`src/rtl/hk_pkg.sv`:
```
// Shared types and widths for the H/K constant-memory controller.
package hk_pkg;
  localparam int unsigned H_AW = 3;
  localparam int unsigned K_AW = 6;
  localparam int unsigned HK_W = 32;

  typedef enum logic [2:0] {
    COPY = 3'd0,
    IDLE = 3'd1,
    WAIT = 3'd2,
    RESP = 3'd3,
    ERR  = 3'd4
  } state_t;

  typedef enum logic {
    HSEL = 1'b0,
    KSEL = 1'b1
  } sel_t;
endpackage

```
`src/rtl/hk_mem_ctrl_if.sv`:
```
// Bundle of memory-side and requester-side signals around hk_mem_ctrl.
interface hk_mem_ctrl_if;
  import hk_pkg::*;

  logic              REINIT;
  logic              MEM_COPY_ROM;
  logic              MEM_COPY_DONE;
  logic              MEM_HK_SEL;
  logic [H_AW-1:0]   MEM_H_ADDR;
  logic [K_AW-1:0]   MEM_K_ADDR;
  logic [HK_W-1:0]   MEM_HK;
  logic              READY;
  logic              COPY_ERR;
  logic              H_REQ;
  logic [H_AW-1:0]   H_RADDR;
  logic              H_GNT;
  logic              H_VALID;
  logic              K_REQ;
  logic [K_AW-1:0]   K_RADDR;
  logic              K_GNT;
  logic              K_VALID;
  logic [HK_W-1:0]   RD_DATA;

  // Controller side
  modport slave (
    input  REINIT, MEM_COPY_DONE, MEM_HK, H_REQ, H_RADDR, K_REQ, K_RADDR,
    output MEM_COPY_ROM, MEM_HK_SEL, MEM_H_ADDR, MEM_K_ADDR, READY, COPY_ERR,
           H_GNT, H_VALID, K_GNT, K_VALID, RD_DATA
  );

  // Environment side (memory + requesters)
  modport master (
    output REINIT, MEM_COPY_DONE, MEM_HK, H_REQ, H_RADDR, K_REQ, K_RADDR,
    input  MEM_COPY_ROM, MEM_HK_SEL, MEM_H_ADDR, MEM_K_ADDR, READY, COPY_ERR,
           H_GNT, H_VALID, K_GNT, K_VALID, RD_DATA
  );
endinterface

```
`src/rtl/hk_rr_arb.sv`:
```
// Two-way round-robin arbiter: on a tie the side that was not granted last wins.
module hk_rr_arb
  import hk_pkg::*;
(
  input  logic req_h_i,
  input  logic req_k_i,
  input  sel_t last_i,
  output logic gnt_h_o,
  output logic gnt_k_o
);
  always_comb begin
    gnt_h_o = req_h_i && (!req_k_i || (last_i == KSEL));
    gnt_k_o = req_k_i && !gnt_h_o;
  end
endmodule

```
`src/rtl/hk_mem_ctrl.sv`:
```
// Sequences the ROM-to-RAM copy after reset, then arbitrates H/K reads over the
// single HK read port, holding selector/address for READ_LAT cycles.
module hk_mem_ctrl
  import hk_pkg::*;
#(
  parameter int unsigned READ_LAT     = 1,
  parameter int unsigned COPY_TIMEOUT = 1024
) (
  input  logic          CLK,
  input  logic          RST_N,
  hk_mem_ctrl_if.slave  bus
);
  localparam logic [15:0] TMO_LAST = 16'(COPY_TIMEOUT - 1);
  localparam logic [2:0]  LAT_LAST = 3'(READ_LAT - 1);

  state_t            state_q, state_d;
  sel_t              last_q, last_d;
  sel_t              sel_q, sel_d;
  logic [H_AW-1:0]   haddr_q, haddr_d;
  logic [K_AW-1:0]   kaddr_q, kaddr_d;
  logic [HK_W-1:0]   rdata_q, rdata_d;
  logic [15:0]       tmo_q, tmo_d;
  logic [2:0]        lat_q, lat_d;
  logic              pend_q, pend_d;
  logic              arb_h, arb_k;

  hk_rr_arb u_arb (
    .req_h_i (bus.H_REQ),
    .req_k_i (bus.K_REQ),
    .last_i  (last_q),
    .gnt_h_o (arb_h),
    .gnt_k_o (arb_k)
  );

  always_ff @(posedge CLK or negedge RST_N) begin
    if (!RST_N) begin
      state_q <= COPY;
      last_q  <= KSEL;
      sel_q   <= HSEL;
      haddr_q <= '0;
      kaddr_q <= '0;
      rdata_q <= '0;
      tmo_q   <= '0;
      lat_q   <= '0;
      pend_q  <= 1'b0;
    end else begin
      state_q <= state_d;
      last_q  <= last_d;
      sel_q   <= sel_d;
      haddr_q <= haddr_d;
      kaddr_q <= kaddr_d;
      rdata_q <= rdata_d;
      tmo_q   <= tmo_d;
      lat_q   <= lat_d;
      pend_q  <= pend_d;
    end
  end

  always_comb begin
    state_d = state_q;
    last_d  = last_q;
    sel_d   = sel_q;
    haddr_d = haddr_q;
    kaddr_d = kaddr_q;
    rdata_d = rdata_q;
    tmo_d   = '0;
    lat_d   = lat_q;
    pend_d  = pend_q;
    unique case (state_q)
      COPY: begin
        if (bus.MEM_COPY_DONE)     state_d = IDLE;
        else if (tmo_q == TMO_LAST) state_d = ERR;
        else                        tmo_d   = tmo_q + 16'd1;
      end
      ERR: begin
        if (bus.REINIT) state_d = COPY;
      end
      IDLE: begin
        if (bus.REINIT) begin
          state_d = COPY;
        end else if (arb_h) begin
          sel_d   = HSEL;
          last_d  = HSEL;
          haddr_d = bus.H_RADDR;
          state_d = WAIT;
        end else if (arb_k) begin
          sel_d   = KSEL;
          last_d  = KSEL;
          kaddr_d = bus.K_RADDR;
          state_d = WAIT;
        end
      end
      WAIT: begin
        // REINIT seen mid-read is remembered so the read still completes first.
        // Data is captured on the last hold cycle so RD_DATA is valid with the strobe.
        pend_d = pend_q | bus.REINIT;
        if (lat_q == LAT_LAST) begin
          lat_d   = '0;
          rdata_d = bus.MEM_HK;
          state_d = RESP;
        end else begin
          lat_d = lat_q + 3'd1;
        end
      end
      RESP: begin
        pend_d  = 1'b0;
        state_d = (bus.REINIT || pend_q) ? COPY : IDLE;
      end
      default: state_d = COPY;
    endcase
  end

  always_comb begin
    bus.MEM_COPY_ROM = (state_q == COPY);
    bus.READY        = (state_q == IDLE) || (state_q == WAIT) || (state_q == RESP);
    bus.COPY_ERR     = (state_q == ERR);
    bus.H_GNT        = (state_q == IDLE) && !bus.REINIT && arb_h;
    bus.K_GNT        = (state_q == IDLE) && !bus.REINIT && arb_k;
    bus.H_VALID      = (state_q == RESP) && (sel_q == HSEL);
    bus.K_VALID      = (state_q == RESP) && (sel_q == KSEL);
    bus.MEM_HK_SEL   = sel_q;
    bus.MEM_H_ADDR   = haddr_q;
    bus.MEM_K_ADDR   = kaddr_q;
    bus.RD_DATA      = rdata_q;
  end
endmodule

```
`src/flat_wrapper.sv`:
```
// flat-port wrapper written by rule: the top's interface ports become plain ports
module hk_mem_ctrl_flat import hk_pkg::*;
#(
  parameter int unsigned READ_LAT     = 1,
  parameter int unsigned COPY_TIMEOUT = 1024
)
  (CLK, RST_N, bus_REINIT, bus_MEM_COPY_DONE, bus_MEM_HK, bus_H_REQ, bus_H_RADDR, bus_K_REQ, bus_K_RADDR, bus_MEM_COPY_ROM, bus_MEM_HK_SEL, bus_MEM_H_ADDR, bus_MEM_K_ADDR, bus_READY, bus_COPY_ERR, bus_H_GNT, bus_H_VALID, bus_K_GNT, bus_K_VALID, bus_RD_DATA);
  hk_mem_ctrl_if bus_i ();
  input  logic CLK;
  input  logic RST_N;
  input wire logic [$bits(bus_i.REINIT)-1:0] bus_REINIT;
  input wire logic [$bits(bus_i.MEM_COPY_DONE)-1:0] bus_MEM_COPY_DONE;
  input wire logic [$bits(bus_i.MEM_HK)-1:0] bus_MEM_HK;
  input wire logic [$bits(bus_i.H_REQ)-1:0] bus_H_REQ;
  input wire logic [$bits(bus_i.H_RADDR)-1:0] bus_H_RADDR;
  input wire logic [$bits(bus_i.K_REQ)-1:0] bus_K_REQ;
  input wire logic [$bits(bus_i.K_RADDR)-1:0] bus_K_RADDR;
  output wire logic [$bits(bus_i.MEM_COPY_ROM)-1:0] bus_MEM_COPY_ROM;
  output wire logic [$bits(bus_i.MEM_HK_SEL)-1:0] bus_MEM_HK_SEL;
  output wire logic [$bits(bus_i.MEM_H_ADDR)-1:0] bus_MEM_H_ADDR;
  output wire logic [$bits(bus_i.MEM_K_ADDR)-1:0] bus_MEM_K_ADDR;
  output wire logic [$bits(bus_i.READY)-1:0] bus_READY;
  output wire logic [$bits(bus_i.COPY_ERR)-1:0] bus_COPY_ERR;
  output wire logic [$bits(bus_i.H_GNT)-1:0] bus_H_GNT;
  output wire logic [$bits(bus_i.H_VALID)-1:0] bus_H_VALID;
  output wire logic [$bits(bus_i.K_GNT)-1:0] bus_K_GNT;
  output wire logic [$bits(bus_i.K_VALID)-1:0] bus_K_VALID;
  output wire logic [$bits(bus_i.RD_DATA)-1:0] bus_RD_DATA;
  assign bus_i.REINIT = bus_REINIT;
  assign bus_i.MEM_COPY_DONE = bus_MEM_COPY_DONE;
  assign bus_i.MEM_HK = bus_MEM_HK;
  assign bus_i.H_REQ = bus_H_REQ;
  assign bus_i.H_RADDR = bus_H_RADDR;
  assign bus_i.K_REQ = bus_K_REQ;
  assign bus_i.K_RADDR = bus_K_RADDR;
  assign bus_MEM_COPY_ROM = bus_i.MEM_COPY_ROM;
  assign bus_MEM_HK_SEL = bus_i.MEM_HK_SEL;
  assign bus_MEM_H_ADDR = bus_i.MEM_H_ADDR;
  assign bus_MEM_K_ADDR = bus_i.MEM_K_ADDR;
  assign bus_READY = bus_i.READY;
  assign bus_COPY_ERR = bus_i.COPY_ERR;
  assign bus_H_GNT = bus_i.H_GNT;
  assign bus_H_VALID = bus_i.H_VALID;
  assign bus_K_GNT = bus_i.K_GNT;
  assign bus_K_VALID = bus_i.K_VALID;
  assign bus_RD_DATA = bus_i.RD_DATA;
  hk_mem_ctrl #(.READ_LAT(READ_LAT), .COPY_TIMEOUT(COPY_TIMEOUT)) u_core (.CLK(CLK), .RST_N(RST_N), .bus(bus_i));
endmodule
```
`config.mk`:
```
export PLATFORM = asap7
export DESIGN_NAME = hk_mem_ctrl_flat
export DESIGN_NICKNAME = d
export VERILOG_FILES = /design/src/rtl/hk_pkg.sv /design/src/rtl/hk_mem_ctrl_if.sv /design/src/rtl/hk_rr_arb.sv /design/src/rtl/hk_mem_ctrl.sv /design/src/flat_wrapper.sv
export SDC_FILE = /design/constraint.sdc
export NUM_CORES = 1
export LEC_CHECK = 0
export ABC_CLOCK_PERIOD_IN_PS = 450
export BUFFER_PORTS_ARGS = -buffer_cell BUFx2_ASAP7_75t_R
export CORE_MARGIN = 1
export CORE_UTILIZATION = 48
export CORNER = WC
export DETAILED_ROUTE_END_ITERATION = 10
export GPL_TIMING_DRIVEN = 0
export PLACE_DENSITY = 0.78
export SYNTH_ARGS = -nofsm -noshare
export SYNTH_HDL_FRONTEND = slang
export SYNTH_SLANG_ARGS = --single-unit
```
`constraint.sdc`:
```
# times in ps, capacitances in fF
create_clock -name CLK -period 450 [get_ports CLK]
set_clock_uncertainty 10 [all_clocks]
set_input_delay 90 -clock CLK [delete_from_list [all_inputs] [get_ports CLK]]
set_output_delay 90 -clock CLK [all_outputs]
set_load 3 [all_outputs]
```
==> results of run 1 <==
cell usage after synthesis, types with 2 or more instances:
library cell and number:
DFFASRHQNx1 66, INVx1 53, AO21x1 41, NOR2x1 37, AND3x1 19, NAND2x1 13, BUFx2 12, OR3x1 10
OA21x2 8, OAI21x1 6, BUFx6f 4, OA211x2 4, XOR2x2 4, AND2x2 3, AND4x1 3, OR2x2 3
OR4x1 3, AND5x1 2, AOI21x1 2, BUFx3 2, OR5x2 2
path summary, 6_finish.rpt:
check,to,slack (ps),depth (start not counted)
max,bus_H_VALID,-24,5
min,u_core.bus.RD_DATA[25]$_DFFE_PN0P_,8,2
max reg2reg,u_core.tmo_q[12]$_DFF_PN0_,8,6
min reg2reg,u_core.lat_q[0]$_DFFE_PN0P_,78,1
max in group asynchronous,u_core.bus.RD_DATA[4]$_DFFE_PN0P_,331,4
min in group asynchronous,u_core.bus.RD_DATA[28]$_DFFE_PN0P_,18,3
sequential cells by signal (all words and copies together) (netlist names):
signal                 flops
u_core.lat_q               3
u_core.last_q              1
u_core.bus.MEM_H_ADDR      3
u_core.state_q             3
u_core.pend_q              1
u_core.bus.MEM_K_ADDR      6
u_core.bus.MEM_HK_SEL      1
u_core.tmo_q              16
u_core.bus.RD_DATA        32
kinds of logic after synthesis:
logic type | Yosys count | synth area share
DFF | 66 | 0.559
buffers and inverters | 71 | 0.0883
AOI/OAI and AO/OA | 63 | 0.136
other | 1 | 0.000977
xor gates and xnor gates | 4 | 0.0143
and+or+nand+nor | 99 | 0.202
routing by layer:
| layer | GRT usage | share of wire | vias to the layer above |
|---|---|---|---|
| M1 | - | - | 1324 |
| M2 | 0.189 | 0.36 | 1835 |
| M3 | 0.155 | 0.47 | 238 |
| M4 | 0.0328 | 0.12 | 53 |
| M5 | 0.0358 | 0.048 | 0 |
| M6 | 0 | 0 | 0 |
| M7 | 0 | 0 | - |
power by group through the flow:
| stage | clock, uW | sequential (uW) | combinational, uW |
|---|---|---|---|
| floorplan | 0 | 223 | 209 |
| global placement | 0 | 226 | 285 |
| detailed placement | 0 | 227 | 289 |
| CTS | 91.6 | 221 | 315 |
| global route | 95.8 | 225 | 340 |
| finish | 90.7 | 221 | 324 |
layout make-up:
| type | instances | area, sq um | area share |
|---|---|---|---|
| Buffer | 17 | 1.82 | 0.0291 |
| Clock buffer | 14 | 1.41 | 0.0226 |
| Clock inverter | 2 | 0.190 | 0.00303 |
| Inverter | 53 | 2.38 | 0.0380 |
| Multi-Input combinational cell | 166 | 16.2 | 0.259 |
| Sequential cell | 66 | 25.0 | 0.400 |
| Tap cell | 70 | 2.04 | 0.0326 |
| Tie cell | 66 | 2.89 | 0.0461 |
| Timing Repair Buffer | 135 | 10.6 | 0.170 |
per-stage QoR:
| stage | instance area, sq um | worst slack [ps] | TNS, ps |
|---|---|---|---|
| floorplan | 47.6 | 1.43 | 0 |
| global placement | 56.6 | -32.6 | -64.7 |
| detailed placement | 57.2 | -35.1 | -73.7 |
| CTS | 61.1 | -25.7 | -92.7 |
| global route | 62.6 | -36.8 | -156 |
| finish | 62.6 | -24.4 | -89.7 |
timing repair:
item                                    in CTS  in global routing
hold endpoints to repair                     5                 13
endpoints found under the setup margin      10                 30
pin swaps                                    2                  1
setup buffers                               17                  6
hold buffers                                 2                 13
resized for setup                           23                  7
==> out/summary.txt, run 1 <==
Site Rows - 35
Max-Cap Viols - 0
Max-slew violations - 0
Worst min path class - primary input to flip-flop
Synth Flop Type - DFFASRHQNx1
Worst-Skew Late Latency - 95 ps
Ports - 96
Most frequent cells in the layout - BUFx2 (138), DFFASRHQNx1 (66), TIEHIx1 (66)
Die area - 136 sq um
Startpoint types - flip-flop
Tot Pwr - 636 uW
Leading post-synthesis cells by cell area - DFFASRHQNx1 (56%), AO21x1 (8.0%), NOR2x1 (7.2%)
CP Capture Type - primary output
Port-buffer cells - 95
PD cells - 10200 nW/um^2
Gate Count Post-Synth - 304
Pre-antenna DRT Iters - 2
# diodes - 0
Iteration-0 DRC Markers - 74
WL M4 - 107 um
Crit path from - u_core.state_q[0]$_DFFE_PN0P_
Remaining DRCs - 0
Hold Fails Final Rpt - 0
DP HPWL - 649 um
Via Count - 3450
Internal power - 389 uW
Fillers - 474
Cell Area, Synth - 44.8 sq um
Minimum clock period - 474 ps
CP Max Fanout - 4
Worst hold slack - 7.65 ps
Post-synth top area share - 0.559
Sequential power share - 0.348
Die Y - 11.7 um
Net Switching - 246 uW
CP max-delay cell - DFFASRHQNx1
Share of layout cells above drive strength 1 - 0.391
CP bufs+invs - 3
Distinct cells, synth - 28
Cell Chain, Critical Path - BUFx6f, BUFx6f, OR3x1, NOR2x1, BUFx3
Status - finished with violations
H-tree depth - 3
Clock transition at path regs - 52 ps
Die Width - 11.7 um
Fraction of registers with async set or reset after synthesis - 1.00
Final WS setup - -24.4 ps
Required @ worst endpoint - 350 ps
WL/cell - 1.53 um
Hold_sp - bus_MEM_HK[25]
WP data arrival - 374 ps
First-pass GRT wire length - 1470 um
Period utilization - 1.05
Largest delay share family, worst path - flip-flops
Drt total wl - 902 um
Synth Register Bits - 66
Initial Utilization - 0.493
Leak Pwr - 0.635 uW
Switching Fraction - 0.387
VDD IR-drop max - 0.00359 V
Rel. slew slack - 0.695
Synth area leader - DFFASRHQNx1
Avg Inst Size Synth - 0.147 sq um
Comb power frac - 0.509
Unrepaired setup endpoints after global routing - yes
Clk sink count - 66
Setup violations, final - 4
Routed wl M3 - 426 um
CORE AREA - 90.8 sq um
All-Layer GR Usage - 0.0832
Post-layout util - 0.689
Slowest stage delay, CP - 101 ps
Area Growth Syn to Fin - 39.8%
Post-synthesis sequential area ratio - 0.559
Failing checks - setup timing
Nets - 561
Cell Count, Final, Fillers Out - 589
Clk pwr share - 0.143
Placed cells - 536
Grt ovf - 0
Peak Freq - 2.11 GHz
Post-route ant nets - 0
Vias in the first global route - 3211
WL M2 - 324 um
Num CTS Buffers - 9
CTS tree - built
Root Driver - BUFx2
Critical path class - flip-flop to primary output
Clock buffer depth - 2
Synthesis Warnings - 1
Worst-margin pin slew - 97.4 ps
Leading cell type in the layout, fill and taps excluded - BUFx2
Most used cell, CP - BUFx6f
Reg-to-reg startpoint - u_core.tmo_q[4]$_DFF_PN0_
Via/cell ratio - 5.86
Pin count of the biggest net entering global routing - 33
GPL Wtd Cong - 0.501
Note: power is estimated with default switching activity, not from simulation.
==> inputs of run 2 (changes only) <==
--- a/config.mk
+++ b/config.mk
@@ -7,6 +7,7 @@
 export LEC_CHECK = 0
 export ABC_CLOCK_PERIOD_IN_PS = 450
 export BUFFER_PORTS_ARGS = -buffer_cell BUFx2_ASAP7_75t_R
+export CORE_ASPECT_RATIO = 1.75
 export CORE_MARGIN = 1
 export CORE_UTILIZATION = 48
 export CORNER = WC
==> out/summary.txt, run 2 (synthesized netlist as in run 1, its figures left out) <==
Status - finished with violations (unchanged)
Failing checks - setup timing (unchanged)
Iteration-0 DRC Markers - 32 (was 74)
Die Width - 9.30 um (was 11.7 um)
Worst-Skew Late Latency - 89 ps (was 95 ps)
CP max-delay cell - DFFASRHQNx1 (unchanged)
Peak Freq - 2.15 GHz (was 2.11 GHz)
CTS tree - built (unchanged)
WL M4 - 75 um (was 107 um)
Via/cell ratio - 5.69 (was 5.86)
Minimum clock period - 465 ps (was 474 ps)
GPL Wtd Cong - 0.564 (was 0.501)
CP bufs+invs - 3 (unchanged)
Area Growth Syn to Fin - 37.9% (was 39.8%)
Remaining DRCs - 0 (unchanged)
CORE AREA - 91.8 sq um (was 90.8 sq um)
Leak Pwr - 0.615 uW (was 0.635 uW)
Final WS setup - -15.2 ps (was -24.4 ps)
CP Max Fanout - 4 (unchanged)
Ports - 96 (unchanged)
Die area - 137 sq um (was 136 sq um)
First-pass GRT wire length - 1470 um (about the same)
Largest register FFs - 32 (unchanged)
Die Y - 14.8 um (was 11.7 um)
CP Capture Type - primary output (unchanged)
Leading cell type in the layout, fill and taps excluded - BUFx2 (unchanged)
Clock transition at path regs - 31 ps (was 52 ps)
Unrepaired setup endpoints after global routing - yes (unchanged)
Num CTS Buffers - 9 (unchanged)
Worst-margin pin slew - 105 ps (was 97.4 ps)
VDD IR-drop max - 0.00234 V (was 0.00359 V)
Post-layout util - 0.672 (was 0.689)
Max-slew violations - 0 (unchanged)
WL/cell - 1.54 um (was 1.53 um)
Routed wl M3 - 471 um (was 426 um)
DP HPWL - 677 um (was 649 um)
Largest delay share family, worst path - buffers and inverters (was flip-flops)
Worst min path class - primary input to async pin (was primary input to flip-flop)
Startpoint types - flip-flop (unchanged)
Clk sink count - 66 (unchanged)
Critical path class - flip-flop to primary output (unchanged)
PD cells - 10300 nW/um^2 (was 10200 nW/um^2)
Drt total wl - 908 um (was 902 um)
Rel. slew slack - 0.671 (was 0.695)
Most used cell, CP - BUFx6f (unchanged)
Post-route ant nets - 0 (unchanged)
WL M2 - 295 um (was 324 um)
Root Driver - BUFx4 (was BUFx2)
WP data arrival - 365 ps (was 374 ps)
Grt ovf - 0 (unchanged)
Site Rows - 47 (was 35)
Clock buffer depth - 2 (unchanged)
Required @ worst endpoint - 350 ps (about the same)
Via Count - 3359 (was 3450)
Nets - 540 (was 561)
Share of layout cells above drive strength 1 - 0.361 (was 0.391)
Initial Utilization - 0.487 (was 0.493)
All-Layer GR Usage - 0.0844 (was 0.0832)
H-tree depth - 3 (unchanged)
Pin count of the biggest net entering global routing - 31 (was 33)
Port-buffer cells - 95 (unchanged)
Period utilization - 1.03 (was 1.05)
Setup violations, final - 4 (unchanged)
Vias in the first global route - 3213 (was 3211)
Cell Chain, Critical Path - BUFx6f, BUFx6f, OR3x1, NOR2x1, BUFx3 (unchanged)
Max-Cap Viols - 0 (unchanged)
Pre-antenna DRT Iters - 3 (was 2)
Hold Fails Final Rpt - 0 (unchanged)
Most frequent cells in the layout - BUFx2 (109), DFFASRHQNx1 (66), TIEHIx1 (66) (was BUFx2 (138), DFFASRHQNx1 (66), TIEHIx1 (66))
Setup tns final - -51.0 ps (was -89.7 ps)
Slowest stage delay, CP - 98 ps (was 101 ps)
# diodes - 0 (unchanged)
## run 2: cell count changes in the layout (fill, tap and decap cells not counted), sizes merged
cell	previous run	this run
INV	55	54
BUF	166	144
## run 2: area by class of cell
cell class              count  area [sq um]
fillers                   497          30.1
repair buffers            114          8.95
well taps                  94          2.74
plain buffers              17          1.76
tie cells                  66          2.89
inverters                  53          2.39
multi-input cells         166          16.2
flip-flops and latches     66          25.0
clock inverters             1        0.0729
clock buffers              13          1.68
## run 2: per-stage QoR
step                      hold WS, ps  power [uW]  instance area [sq um]  instances  worst slack [ps]
final                            15.2         633                   61.7        590             -15.2
after global routing             10.1         656                   61.7        590             -29.9
after CTS                        14.1         634                   61.7        591             -16.2
after detailed placement         82.0         517                   57.8        560             -33.2
after global placement           78.0         511                   57.3        558             -32.3
after floorplan                  37.2         432                   47.6        369              1.43
## run 2: worst reg2reg max path: stages, from the launching register on
cell	delay [ps]
DFFASRHQNx1	98
OR5x2	97
OR4x1	75
BUFx6f	41
OAI21x1	18
OA211x2	45
BUFx6f	24
## run 2: worst paths after layout
| path | startpoint | to | slack (ps) | cells past startpoint |
|---|---|---|---|---|
| hold reg to reg | u_core.lat_q[0]$_DFFE_PN0P_ | u_core.lat_q[0]$_DFFE_PN0P_ | 81 | 1 |
| hold / removal | RST_N | u_core.bus.MEM_H_ADDR[2]$_DFFE_PN0P_ | 15 | 2 |
| max in group asynchronous | RST_N | u_core.bus.RD_DATA[9]$_DFFE_PN0P_ | 259 | 4 |
| setup reg to reg | u_core.tmo_q[0]$_DFF_PN0_ | u_core.tmo_q[12]$_DFF_PN0_ | 12 | 6 |
| setup / recovery | u_core.state_q[0]$_DFFE_PN0P_ | bus_K_VALID | -15 | 5 |
| min in group CLK | bus_MEM_HK[29] | u_core.bus.RD_DATA[29]$_DFFE_PN0P_ | 17 | 2 |
## run 2: timing repair
| item | CTS | global route |
|---|---|---|
| gates resized for setup | 20 | 6 |
| setup buffers | 16 | 0 |
| hold endpoints to repair | 21 | 0 |
| hold buffers | 1 | 0 |
| cloned | 0 | 0 |
| setup endpoints to repair | 9 | 28 |
| pin swaps | 2 | 1 |
## run 2: layer usage
layer  part of all wire  up-vias  global-route usage
M2                 0.32     1788               0.160
M7                    0        -                   0
M1                    -     1280                   -
M5                0.070        0              0.0464
M6                    0        0                   0
M3                 0.52      223               0.179
M4                0.083       68              0.0284
## run 2: where the power goes
group | internal, uW | switching [uW] | total (uW) | leakage, uW
combinational | 145 | 166 | 311 | 0.439
sequential | 193 | 30.0 | 223 | 0.145
clock | 54.9 | 44.3 | 99.3 | 0.0310
total | 392 | 240 | 633 | 0.615
==> inputs of run 3 (changes only) <==
--- a/config.mk
+++ b/config.mk
@@ -5,15 +5,15 @@
 export SDC_FILE = /design/constraint.sdc
 export NUM_CORES = 1
 export LEC_CHECK = 0
-export ABC_CLOCK_PERIOD_IN_PS = 450
+export ABC_CLOCK_PERIOD_IN_PS = 520
 export BUFFER_PORTS_ARGS = -buffer_cell BUFx2_ASAP7_75t_R
 export CORE_ASPECT_RATIO = 1.75
 export CORE_MARGIN = 1
-export CORE_UTILIZATION = 48
+export CORE_UTILIZATION = 53
 export CORNER = WC
 export DETAILED_ROUTE_END_ITERATION = 10
 export GPL_TIMING_DRIVEN = 0
-export PLACE_DENSITY = 0.78
+export PLACE_DENSITY = 0.81
 export SYNTH_ARGS = -nofsm -noshare
 export SYNTH_HDL_FRONTEND = slang
 export SYNTH_SLANG_ARGS = --single-unit
==> constraint.sdc (replaced) <==
# times in ps, capacitances in fF
create_clock -name CLK -period 520 [get_ports CLK]
set_clock_uncertainty 10 [all_clocks]
set_input_delay 104 -clock CLK [delete_from_list [all_inputs] [get_ports CLK]]
set_output_delay 104 -clock CLK [all_outputs]
set_load 3 [all_outputs]
==> out/summary.txt, run 3 (synthesized netlist as in run 1, its figures left out) <==
Design area - 60.4 sq um (was 61.7 sq um)
Hold Fails Final Rpt - 0 (unchanged)
Site Rows - 44 (was 47)
Setup tns final - 0 ps (was -51.0 ps)
Nets - 528 (was 540)
DP HPWL - 674 um (was 677 um)
Remaining DRCs - 0 (unchanged)
Area post-placement - 57.7 sq um (was 57.8 sq um)
Reg-to-reg startpoint - u_core.tmo_q[0]$_DFF_PN0_ (unchanged)
Startpoint types - flip-flop (unchanged)
Cell Count, Final, Fillers Out - 574 (was 590)
First-pass GRT wire length - 1390 um (was 1470 um)
Worst-Skew Late Latency - 91 ps (was 89 ps)
Largest register FFs - 32 (unchanged)
CORE AREA - 82.1 sq um (was 91.8 sq um)
Post-route ant nets - 0 (unchanged)
Via Count - 3236 (was 3359)
Peak Freq - 1.99 GHz
Max-slew violations - 0 (unchanged)
Most frequent cells in the layout - BUFx2 (108), DFFASRHQNx1 (66), TIEHIx1 (66) (was BUFx2 (109), DFFASRHQNx1 (66), TIEHIx1 (66))
Required @ worst endpoint - 406 ps (was 350 ps)
Reg2Reg Setup Slack - 43 ps (was 12 ps)
Num CTS Buffers - 9 (unchanged)
Die Y - 14.2 um (was 14.8 um)
Minimum clock period - 503 ps
Die Width - 8.95 um (was 9.30 um)
Port-buffer cells - 95 (unchanged)
Via/cell ratio - 5.64 (was 5.69)
Die area - 127 sq um (was 137 sq um)
CP bufs+invs - 4 (was 3)
Setup violations, final - 0 (was 4)
Grt ovf - 0 (unchanged)
Worst min path class - primary input to async pin (unchanged)
PD cells - 8890 nW/um^2 (was 10300 nW/um^2)
Reg2Reg Capture Point - u_core.tmo_q[14]$_DFF_PN0_ (was u_core.tmo_q[12]$_DFF_PN0_)
WP data arrival - 389 ps (was 365 ps)
Period utilization - 0.968
GPL Wtd Cong - 0.526 (was 0.564)
CP max-delay cell - DFFASRHQNx1 (unchanged)
Clock buffer depth - 2 (unchanged)
Post-layout util - 0.735 (was 0.672)
Status - finished, final reports clean (was finished with violations)
Root Driver - BUFx4 (unchanged)
Ports - 96 (unchanged)
Vias in the first global route - 3163 (was 3213)
Clock transition at path regs - 32 ps (was 31 ps)
Drt total wl - 865 um (was 908 um)
Setup WS pre-CTS - 19.0 ps (was -33.2 ps)
CTS tree - built (unchanged)
Clk sink count - 66 (unchanged)
Leading cell type in the layout, fill and taps excluded - BUFx2 (unchanged)
Pin count of the biggest net entering global routing - 31 (unchanged)
Area Growth Syn to Fin - 34.9% (was 37.9%)
Initial Utilization - 0.545 (was 0.487)
VDD IR-drop max - 0.00208 V (was 0.00234 V)
R2R depth - 6 (unchanged)
# diodes - 0 (unchanged)
CP Max Fanout - 8 (was 4)
H-tree depth - 3 (unchanged)
Rel. slew slack - 0.696 (was 0.671)
Share of layout cells above drive strength 1 - 0.344 (was 0.361)
Max-Cap Viols - 0 (unchanged)
Placed cells - 554 (was 560)
Critical path class - flip-flop to primary output (unchanged)
All-Layer GR Usage - 0.0879 (was 0.0844)
Leak Pwr - 0.584 uW (was 0.615 uW)
CP Capture Type - primary output (unchanged)
Worst-margin pin slew - 97.2 ps (was 105 ps)
Iteration-0 DRC Markers - 40 (was 32)
Number of cells on the critical path - 6 (was 5)
Final WS setup - 16.5 ps (was -15.2 ps)
Pre-antenna DRT Iters - 4 (was 3)
Cell Chain, Critical Path - BUFx6f, INVx3, AND5x2, NAND2x2, INVx1, BUFx2 (was BUFx6f, BUFx6f, OR3x1, NOR2x1, BUFx3)
Slowest stage delay, CP - 95 ps (was 98 ps)
WL/cell - 1.51 um (was 1.54 um)
Largest delay share family, worst path - buffers and inverters (unchanged)
[run 3: cell types whose count changed in the layout (fill, tap and decap cells not counted), sizes merged]
cell	before	now
BUF	144	132
INV	54	56
[run 3: metal layers]
metal / global-route usage / part of all wire / routed length [um]
M2: 0.165 / 0.30 / 262
M3: 0.183 / 0.51 / 444
M4: 0.0382 / 0.11 / 99
M5: 0.0463 / 0.068 / 59
M6: 0 / 0 / 0
M7: 0 / 0 / 0
[run 3: how the worst max path moves through the flow]
stage / from / to / slack, ps
detailed placement: u_core.state_q[0]$_DFFE_PN0P_ / bus_K_GNT / 19
floorplan: u_core.tmo_q[0]$_DFF_PN0_ / u_core.tmo_q[12]$_DFF_PN0_ / 67
finish: u_core.state_q[0]$_DFFE_PN0P_ / bus_H_GNT / 17
global route: u_core.state_q[0]$_DFFE_PN0P_ / bus_H_GNT / -0.6
CTS: u_core.state_q[0]$_DFFE_PN0P_ / bus_H_GNT / 1
global placement: u_core.state_q[0]$_DFFE_PN0P_ / bus_K_GNT / 26
[run 3: worst reg2reg max path, delay by kind of cell, from the launching register on]
family	cells	stage delay [ps]
flip-flops	1	119
buffers and inverters	2	65
AO/OA/AOI/OAI	2	62
AND/OR/NAND/NOR	2	192
[run 3: power by group]
part / internal (uW) / leakage [uW] / total [uW] / switching [uW]
logic: 117 / 0.408 / 257 / 139
clock network: 45.3 / 0.0311 / 85.9 / 40.6
registers: 167 / 0.145 / 194 / 27.2
total: 329 / 0.584 / 537 / 207
[run 3: final cells by class]
| cell class | instances | area, sq um |
|---|---|---|
| sequential | 66 | 25.0 |
| fill | 442 | 21.7 |
| multi-input combinational | 166 | 16.2 |
| timing repair buffer | 101 | 7.81 |
| tie | 66 | 2.89 |
| tap | 88 | 2.57 |
| inverter | 53 | 2.35 |
| buffer | 18 | 1.74 |
| clock buffer | 13 | 1.57 |
| clock inverter | 3 | 0.233 |
[run 3: metrics by stage]
step / hold slack [ps] / power (uW)
floorplan: 51.2 / 374
global placement: 78.2 / 442
detailed placement: 78.8 / 447
CTS: 0.208 / 537
global route: 17.2 / 557
finish: 23.2 / 537
[run 3: timing repair]
| action | CTS | global route |
|---|---|---|
| gates resized for setup | 7 | 3 |
| hold endpoints to repair | 0 | 14 |
| hold buffers | 0 | 1 |
| setup buffers | 2 | 1 |
| setup endpoints to repair | 2 | 4 |
